<file path="config.mk">
export PLATFORM = ihp-sg13g2
export DESIGN_NAME = sd_cmd_resp
export DESIGN_NICKNAME = d
export VERILOG_FILES = /design/src/rtl/sd_cmd_pkg.sv /design/src/rtl/sd_crc7.sv /design/src/rtl/sd_cmd_resp.sv
export SDC_FILE = /design/constraint.sdc
export NUM_CORES = 1
export LEC_CHECK = 0
export BUFFER_PORTS_ARGS = -buffer_cell sg13g2_buf_1
export CORE_UTILIZATION = 57
export DETAILED_ROUTE_END_ITERATION = 6
export PLACE_DENSITY = 0.9
export SYNTH_ARGS = -nofsm -noshare
export SYNTH_HDL_FRONTEND = slang
export SYNTH_SLANG_ARGS = --single-unit
</file>
<file path="constraint.sdc">
create_clock -name sdclk_i -period 1.8 [get_ports sdclk_i]
set_input_delay 0.36 -clock sdclk_i [delete_from_list [all_inputs] [get_ports sdclk_i]]
set_output_delay 0.36 -clock sdclk_i [all_outputs]
set_load 0.03 [all_outputs]
</file>
<file path="src/rtl/sd_cmd_pkg.sv">
// -----------------------------------------------------------------------------
// sd_cmd_pkg
// Shared types and constants for the card-side SD CMD line endpoint:
//   state_e     - endpoint FSM states
//   *Bits       - token / response frame lengths in bits
//   CrcOnes     - CRC field value sent in R3 responses
//   crc7_step() - one serial step of CRC7 (x^7 + x^3 + 1)
// -----------------------------------------------------------------------------
package sd_cmd_pkg;

    typedef enum logic [2:0] {
        ST_IDLE,
        ST_RX,
        ST_WAIT_RESP,
        ST_NCR,
        ST_TX
    } state_e;

    localparam int          CmdTokenBits  = 48;
    localparam int          ShortRespBits = 48;
    localparam int          LongRespBits  = 136;
    localparam logic [6:0]  CrcOnes       = 7'h7F;

    // Serial CRC7, MSB-first: feedback taps at x^3 and x^0.
    function automatic logic [6:0] crc7_step(input logic [6:0] crc, input logic b);
        logic fb;
        fb = b ^ crc[6];
        return {crc[5:0], 1'b0} ^ {3'b000, fb, 2'b00, fb};
    endfunction

endpackage

</file>
<file path="src/rtl/sd_crc7.sv">
// -----------------------------------------------------------------------------
// sd_crc7
// Serial CRC7 accumulator shared by the receive and transmit paths.
// Ports:
//   clk_i    - clock
//   rst_ni   - asynchronous active-low reset
//   clear_i  - restart from zero; combines with en_i so the first bit is
//              folded in on the same edge
//   en_i     - accumulate bit_i this edge
//   bit_i    - serial data bit
//   crc_o    - current CRC register, crc_o[6] is the next bit to transmit
// Feeding crc_o[6] back in as bit_i shifts the register out with zeros, which
// the transmitter uses to serialise the CRC field.
// -----------------------------------------------------------------------------
module sd_crc7
    import sd_cmd_pkg::*;
(
    input  logic       clk_i,
    input  logic       rst_ni,
    input  logic       clear_i,
    input  logic       en_i,
    input  logic       bit_i,
    output logic [6:0] crc_o
);

    logic [6:0] crc_q;
    logic [6:0] crc_d;
    logic [6:0] crc_base;

    always_comb begin
        crc_base = clear_i ? 7'd0 : crc_q;
        crc_d    = en_i ? crc7_step(crc_base, bit_i) : crc_base;
    end

    // NOTE: sequential state uses non-blocking assignments so every register
    // samples pre-edge values regardless of process ordering.
    always_ff @(posedge clk_i or negedge rst_ni) begin
        if (!rst_ni) begin
            crc_q <= 7'd0;
        end else begin
            crc_q <= crc_d;
        end
    end

    assign crc_o = crc_q;

endmodule

</file>
<file path="src/rtl/sd_cmd_resp.sv">
// -----------------------------------------------------------------------------
// sd_cmd_resp
// Card-side endpoint of the SD CMD line. Receives 48-bit host command tokens,
// checks transmission bit, CRC7 and end bit, presents index/argument, then
// sends a 48-bit (R1/R3/R6/R7) or 136-bit (R2) response after the Ncr gap.
// Ports:
//   sdclk_i             - SD clock, all activity on the rising edge
//   rst_cmd_ni          - asynchronous active-low reset (releases the line)
//   cmd_i               - CMD line input, already synchronous to sdclk_i
//   cmd_o / cmd_t       - CMD drive value / tristate (1 = released)
//   cmd_valid_o         - one-cycle pulse per received token
//   cmd_index_o         - received command index (held)
//   cmd_argument_o      - received argument (held)
//   cmd_crc_error_o     - qualifies cmd_valid_o: CRC7 mismatch
//   cmd_end_bit_error_o - qualifies cmd_valid_o: end bit was 0
//   resp_valid_i        - response offered by card logic
//   resp_ready_o        - high while waiting for the response
//   resp_none_i         - command takes no response
//   resp_long_i         - 1 = 136-bit R2, 0 = 48-bit response
//   resp_crc_ones_i     - 48-bit only: send 7'h7F instead of computed CRC7
//   resp_payload_i      - short: [37:0]; long: [126:0]
// Parameter:
//   NcrCycles           - idle cycles between command end bit and response
//                         start bit (2..64)
// -----------------------------------------------------------------------------
module sd_cmd_resp
    import sd_cmd_pkg::*;
#(
    parameter int NcrCycles = 2
) (
    input  logic         sdclk_i,
    input  logic         rst_cmd_ni,
    input  logic         cmd_i,
    output logic         cmd_o,
    output logic         cmd_t,
    output logic         cmd_valid_o,
    output logic [5:0]   cmd_index_o,
    output logic [31:0]  cmd_argument_o,
    output logic         cmd_crc_error_o,
    output logic         cmd_end_bit_error_o,
    input  logic         resp_valid_i,
    output logic         resp_ready_o,
    input  logic         resp_none_i,
    input  logic         resp_long_i,
    input  logic         resp_crc_ones_i,
    input  logic [126:0] resp_payload_i
);

    localparam logic [6:0] NcrMax      = 7'(NcrCycles);
    localparam logic [7:0] RxLastBit   = 8'(CmdTokenBits - 1);
    localparam logic [7:0] ShortLast   = 8'(ShortRespBits - 1);
    localparam logic [7:0] LongLast    = 8'(LongRespBits - 1);
    localparam logic [7:0] CrcFirstBit = 8'd40;
    localparam logic [7:0] CrcLastBit  = 8'd46;

    state_e         state_q, state_d;
    logic [7:0]     bit_cnt_q, bit_cnt_d;
    logic [6:0]     ncr_q, ncr_d;
    logic [44:0]    rx_sr_q, rx_sr_d;    // token bits 2..46 once the end bit arrives
    logic [135:0]   tx_sr_q, tx_sr_d;    // response frame, MSB goes out first
    logic           resp_long_q, resp_long_d;
    logic           crc_ones_q, crc_ones_d;
    logic           cmd_o_q, cmd_o_d;
    logic           cmd_t_q, cmd_t_d;
    logic           valid_q, valid_d;
    logic [5:0]     index_q, index_d;
    logic [31:0]    arg_q, arg_d;
    logic           crc_err_q, crc_err_d;
    logic           end_err_q, end_err_d;

    logic           crc_clear, crc_en, crc_bit;
    logic [6:0]     crc;
    logic           ncr_expired;
    logic           rx_crc_bad;
    logic [7:0]     tx_idx;
    logic [7:0]     tx_last;
    logic           tx_bit;

    sd_crc7 u_crc7 (
        .clk_i   (sdclk_i),
        .rst_ni  (rst_cmd_ni),
        .clear_i (crc_clear),
        .en_i    (crc_en),
        .bit_i   (crc_bit),
        .crc_o   (crc)
    );

    // ncr_q is loaded with 1 at the end-bit edge E, so before edge E+k it reads
    // k (saturating); entering ST_TX on an edge with ncr_q == NcrCycles puts
    // the start bit on the line at E+1+NcrCycles at the earliest.
    assign ncr_expired = (ncr_q >= NcrMax);
    assign rx_crc_bad  = (rx_sr_q[6:0] != crc);
    assign tx_last     = resp_long_q ? LongLast : ShortLast;

    // NOTE: every signal written here gets a default first so no path leaves
    // it unassigned, which would infer a latch.
    always_comb begin
        state_d     = state_q;
        bit_cnt_d   = bit_cnt_q;
        ncr_d       = ncr_expired ? ncr_q : ncr_q + 7'd1;
        rx_sr_d     = rx_sr_q;
        tx_sr_d     = tx_sr_q;
        resp_long_d = resp_long_q;
        crc_ones_d  = crc_ones_q;
        cmd_o_d     = cmd_o_q;
        cmd_t_d     = cmd_t_q;
        valid_d     = 1'b0;
        index_d     = index_q;
        arg_d       = arg_q;
        crc_err_d   = crc_err_q;
        end_err_d   = end_err_q;
        crc_clear   = 1'b0;
        crc_en      = 1'b0;
        crc_bit     = 1'b0;
        tx_idx      = 8'd0;
        tx_bit      = 1'b1;

        unique case (state_q)
            ST_IDLE: begin
                rx_sr_d = {rx_sr_q[43:0], cmd_i};
                if (!cmd_i) begin
                    crc_clear = 1'b1;
                    crc_en    = 1'b1;
                    crc_bit   = cmd_i;
                    bit_cnt_d = 8'd1;
                    state_d   = ST_RX;
                end
            end

            ST_RX: begin
                rx_sr_d = {rx_sr_q[43:0], cmd_i};
                if (bit_cnt_q < CrcFirstBit) begin
                    crc_en  = 1'b1;
                    crc_bit = cmd_i;
                end
                if (bit_cnt_q == 8'd1 && !cmd_i) begin
                    // Transmission bit 0: a card-originated token, not ours.
                    state_d = ST_IDLE;
                end else if (bit_cnt_q == RxLastBit) begin
                    index_d   = rx_sr_q[44:39];
                    arg_d     = rx_sr_q[38:7];
                    crc_err_d = rx_crc_bad;
                    end_err_d = !cmd_i;
                    valid_d   = 1'b1;
                    ncr_d     = 7'd1;
                    state_d   = (rx_crc_bad || !cmd_i) ? ST_IDLE : ST_WAIT_RESP;
                end else begin
                    bit_cnt_d = bit_cnt_q + 8'd1;
                end
            end

            ST_WAIT_RESP: begin
                if (resp_valid_i) begin
                    if (resp_none_i) begin
                        state_d = ST_IDLE;
                    end else begin
                        resp_long_d = resp_long_i;
                        crc_ones_d  = resp_crc_ones_i;
                        // Short frames carry 7'h7F in the CRC slot; it is
                        // replaced by the computed CRC unless R3 is requested.
                        tx_sr_d     = resp_long_i
                            ? {2'b00, 6'h3F, resp_payload_i, 1'b1}
                            : {2'b00, resp_payload_i[37:0], CrcOnes, 1'b1, 88'd0};
                        state_d     = ncr_expired ? ST_TX : ST_NCR;
                    end
                end
            end

            ST_NCR: begin
                if (ncr_expired) begin
                    state_d = ST_TX;
                end
            end

            ST_TX: begin
                if (!cmd_t_q && bit_cnt_q == tx_last) begin
                    // End bit already on the line: release and re-arm.
                    cmd_t_d   = 1'b1;
                    cmd_o_d   = 1'b1;
                    bit_cnt_d = 8'd0;
                    state_d   = ST_IDLE;
                end else begin
                    // First TX edge still has the line released and drives
                    // bit 0; later edges advance the counter, so it tops out
                    // at the index of the last bit.
                    tx_idx = cmd_t_q ? 8'd0 : bit_cnt_q + 8'd1;
                    tx_bit = tx_sr_q[135];
                    if (!resp_long_q && !crc_ones_q &&
                        tx_idx >= CrcFirstBit && tx_idx <= CrcLastBit) begin
                        tx_bit = crc[6];
                    end
                    crc_clear = (tx_idx == 8'd0);
                    crc_en    = !resp_long_q && (tx_idx <= CrcLastBit);
                    crc_bit   = (tx_idx < CrcFirstBit) ? tx_sr_q[135] : crc[6];
                    tx_sr_d   = {tx_sr_q[134:0], 1'b0};
                    bit_cnt_d = tx_idx;
                    cmd_o_d   = tx_bit;
                    cmd_t_d   = 1'b0;
                end
            end

            default: state_d = ST_IDLE;
        endcase
    end

    always_ff @(posedge sdclk_i or negedge rst_cmd_ni) begin
        if (!rst_cmd_ni) begin
            state_q     <= ST_IDLE;
            bit_cnt_q   <= 8'd0;
            ncr_q       <= 7'd0;
            rx_sr_q     <= '0;
            tx_sr_q     <= '0;
            resp_long_q <= 1'b0;
            crc_ones_q  <= 1'b0;
            cmd_o_q     <= 1'b1;
            cmd_t_q     <= 1'b1;
            valid_q     <= 1'b0;
            index_q     <= 6'd0;
            arg_q       <= 32'd0;
            crc_err_q   <= 1'b0;
            end_err_q   <= 1'b0;
        end else begin
            state_q     <= state_d;
            bit_cnt_q   <= bit_cnt_d;
            ncr_q       <= ncr_d;
            rx_sr_q     <= rx_sr_d;
            tx_sr_q     <= tx_sr_d;
            resp_long_q <= resp_long_d;
            crc_ones_q  <= crc_ones_d;
            cmd_o_q     <= cmd_o_d;
            cmd_t_q     <= cmd_t_d;
            valid_q     <= valid_d;
            index_q     <= index_d;
            arg_q       <= arg_d;
            crc_err_q   <= crc_err_d;
            end_err_q   <= end_err_d;
        end
    end

    assign cmd_o               = cmd_o_q;
    assign cmd_t               = cmd_t_q;
    assign cmd_valid_o         = valid_q;
    assign cmd_index_o         = index_q;
    assign cmd_argument_o      = arg_q;
    assign cmd_crc_error_o     = crc_err_q;
    assign cmd_end_bit_error_o = end_err_q;
    assign resp_ready_o        = (state_q == ST_WAIT_RESP);

endmodule
</file>
==> results.md <==
* Largest net degree at the start of global routing at 9
* Reg-to-reg endpoint: tx_sr_q[124]$_DFFE_PN0P_
* Overall die width at 233 um
* Main synth FF type: dfrbpq_1
* Seq cells post-synth at about 250
* Max Transition Viols Final at 0
* YS warnings at 1
* Reg2reg setup slack at 0.13 ns
* Antenna Cells at 0
* Final period utilization at between 90% and 100%
* Kind of critical path: flop to flop
* CP required at a little under 2 ns
* Global route total overflow at 0
* Drt first-iter violations at 616
* Io pins at about 180
* CTS tree: done
* First-pass GRT wire length at 66.4 mm
* Design Area, Final at 25700 um^2
* Antenna viol nets, final at 0
* Number of max-cap violations at 0
* Share of the synthesized area in the top cell type at 55.2%
* Clk pin slew, worst setup/hold paths at 0.03 ns
* Slowest stage delay, CP at approximately 0.23 ns
* WHS Endpoint: tx_sr_q[3]$_DFFE_PN0P_
* Via count at about 10000
* # setup viols final at 0
* CP top delay family: simple AND/OR/NAND/NOR gates
* Min Hold Slack at 0.260 ns
* Clock Sinks at 251
* Status: complete, no violations
* Hold path start: resp_payload_i[2]
* Main area contributors after synthesis: dfrbpq_1, mux2_1, nand2_1, nand3_1, a21oi_1
* Cts bufs inserted at 41
* Cell depth of the worst flop-to-flop path at 11
* Metal3 WL at 18.1 mm
* Drt wl/cell at 26.7 um
* Die H at 233 um
* Crit Path Max Fanout at 8
* Maximum VDD drop at 11.8 mV
* Core Area at 38000 um^2
* Leakage power figure at 956 nW
* Max stage delay cell, worst path: dfrbpq_1
* Initial DRT Pass Iterations at 5
* Final core utilization at between 60 and 70%
* Clock root buffer: buf_8
* Cell area after synthesis at 22300 um^2
* Yosys cell types at 37
* Leading area contributor after synthesis: dfrbpq_1
* Post-synth top cells: dfrbpq_1, nand2_1, nand3_1
* Top Metal Used: Metal5
* Worst Path Arrival at 1.83 ns
* Fmax at 597 MHz
* CP Cell Sequence: nand3_1 -> or4_1 -> o21ai_1 -> and2_2 -> buf_8 -> buf_1 -> buf_8 -> buf_2 -> buf_1 -> nand2_1 -> o21ai_1
* RePlAce Congestion at 0.565
* Max-fanout violation count at 0
* Post-DP HPWL at 31.7 mm
* Setup crit end kind: flop
* Initial antenna violation count at 0
* H-tree lvl count at 3
* Average cell area after synthesis at around 18 um^2
* Routed WL at 41.5 mm
* P per Cell Area at a little under 500 nW/um^2
* Syn Nets at 1360
* # rows at 51
* Crit path launch type: flop
* Final #Nets at 1688
* Vias per cell at 6.32
* DP Area at about 24000 um^2
* Unrepaired setup endpoints after global routing: yes
* Final Hold Viols at 0
* Reg2reg start: bit_cnt_q[2]$_DFFE_PN0P_
* Worst-Margin Slew at 0.375 ns
* IO buf count at 177
* Share of layout cells above drive strength 1 at 5.54%
* Later-pin clock latency in the skew report at 0.29 ns
* Metal4 wire length at 1.56 mm
* Number of global-route vias before repair at 10100
* Buf+Inv Stages, Crit Path at 5
* Hold WC Path Type: input port to flop
* Synth Instances at approximately 1200
* Sequential fraction of the synthesis area at roughly 55%
* Starting Density at 58.6%
* Normalized max-slew margin at 85.0%
* Layout Area Growth over Synthesis at 15.5%
* Clock Skew at 0.00804 ns
* Metal2 WL at 21.9 mm
* Worst hold path depth at 3
* # DRC at 0
* Place WS at -0.0179 ns
* Die ar. at 54200 um^2
* Cell with the most instances after synthesis: dfrbpq_1
* # Taps at 0
* GRT Total Usage at 10.1%
* Final worst slack at 0.125 ns
* Maximum buffer depth of the clock tree at 3
* Tmin final at between 1.5 and 2 ns
-- layer usage --
layer / GRT usage [%] / vias up
Metal5: 0 / -
Metal4: 0.193 / 3
Metal3: 15.7 / 276
Metal2: 25.6 / 4453
Metal1: - / 5079
-- how the worst max path moves through the flow --
stage	startpoint	to	slack, ns	cells past startpoint
2_1_floorplan	bit_cnt_q[2]$_DFFE_PN0P_	tx_sr_q[128]$_DFFE_PN0P_	0.37	12
3_3_place_gp	state_q[0]$_DFFE_PN0P_	tx_sr_q[73]$_DFFE_PN0P_	0.19	9
3_5_place_dp	bit_cnt_q[0]$_DFFE_PN0P_	tx_sr_q[124]$_DFFE_PN0P_	-0.02	11
4_1_cts	bit_cnt_q[0]$_DFFE_PN0P_	tx_sr_q[124]$_DFFE_PN0P_	0.03	11
5_1_grt	bit_cnt_q[2]$_DFFE_PN0P_	tx_sr_q[124]$_DFFE_PN0P_	-0.001	11
6_report	bit_cnt_q[2]$_DFFE_PN0P_	tx_sr_q[124]$_DFFE_PN0P_	0.13	11
-- per-stage QoR --
| stage | TNS, ns | cells | power, mW |
|---|---|---|---|
| floorplan | 0 | 1226 | 7.98 |
| CTS | 0 | 1552 | 12.8 |
| finish | 0 | 1553 | 12.8 |
| global placement | 0 | 1508 | 8.22 |
| detailed placement | -0.0332 | 1509 | 8.25 |
| global route | -0.00147 | 1553 | 13.1 |
-- worst reg2reg max path, stage by stage (launching register included) --
cell      delay, ns
dfrbpq_1       0.23
nand3_1        0.15
or4_1          0.23
o21ai_1        0.16
and2_2         0.17
buf_8          0.10
buf_1          0.10
buf_8          0.08
buf_2          0.11
buf_1          0.11
nand2_1        0.06
o21ai_1        0.04
-- power by group --
| part | total [mW] | switching, mW | internal (mW) |
|---|---|---|---|
| sequential | 7.58 | 0.0341 | 7.55 |
| clock | 4.58 | 1.56 | 3.03 |
| combinational | 0.622 | 0.370 | 0.253 |
-- timing repair --
item,in CTS,in global routing
hold buffers,0,0
pin swaps,1,2
setup buffers,1,1
resized for setup,1,6
setup endpoints to repair,3,33
-- sequential cells by signal, indices dropped and copies added (netlist names) --
name / count
rx_sr_q: 45
cmd_o: 1
u_crc7.crc_o: 7
cmd_index_o: 6
cmd_t: 1
state_q: 3
cmd_argument_o: 32
cmd_crc_error_o: 1
crc_ones_q: 1
ncr_q: 7
cmd_valid_o: 1
resp_long_q: 1
tx_sr_q: 136
cmd_end_bit_error_o: 1
bit_cnt_q: 8
-- final cells by class --
type	instances	area (um^2)
Clock buffer	42	1710
Fill cell	1687	12300
Inverter	16	87.1
Multi-Input combinational cell	856	8600
Sequential cell	251	12300
Timing Repair Buffer	388	3050
-- cell families (layout without fill, tap and decap cells) --
group / after synthesis / after routing / share of synthesized area (%)
buf+inv: 119 / 446 / 6.32
simple gates: 494 / 494 / 18.7
xor+xnor: 10 / 10 / 0.651
compound gates: 259 / 259 / 11.6
flops: 251 / 251 / 55.2
mux: 93 / 93 / 7.58
-- cell usage in the layout, fill, tap and decap left out, types with 40 or more instances in the layout --
cell / n
a21o_1: 56
a21oi_1: 121
and2_1: 40
buf_1: 356
dfrbpq_1: 249
mux2_1: 92
nand2_1: 178
nand3_1: 137
nor2_1: 59
o21ai_1: 71
No activity file was read; power rests on OpenSTA's default activity.
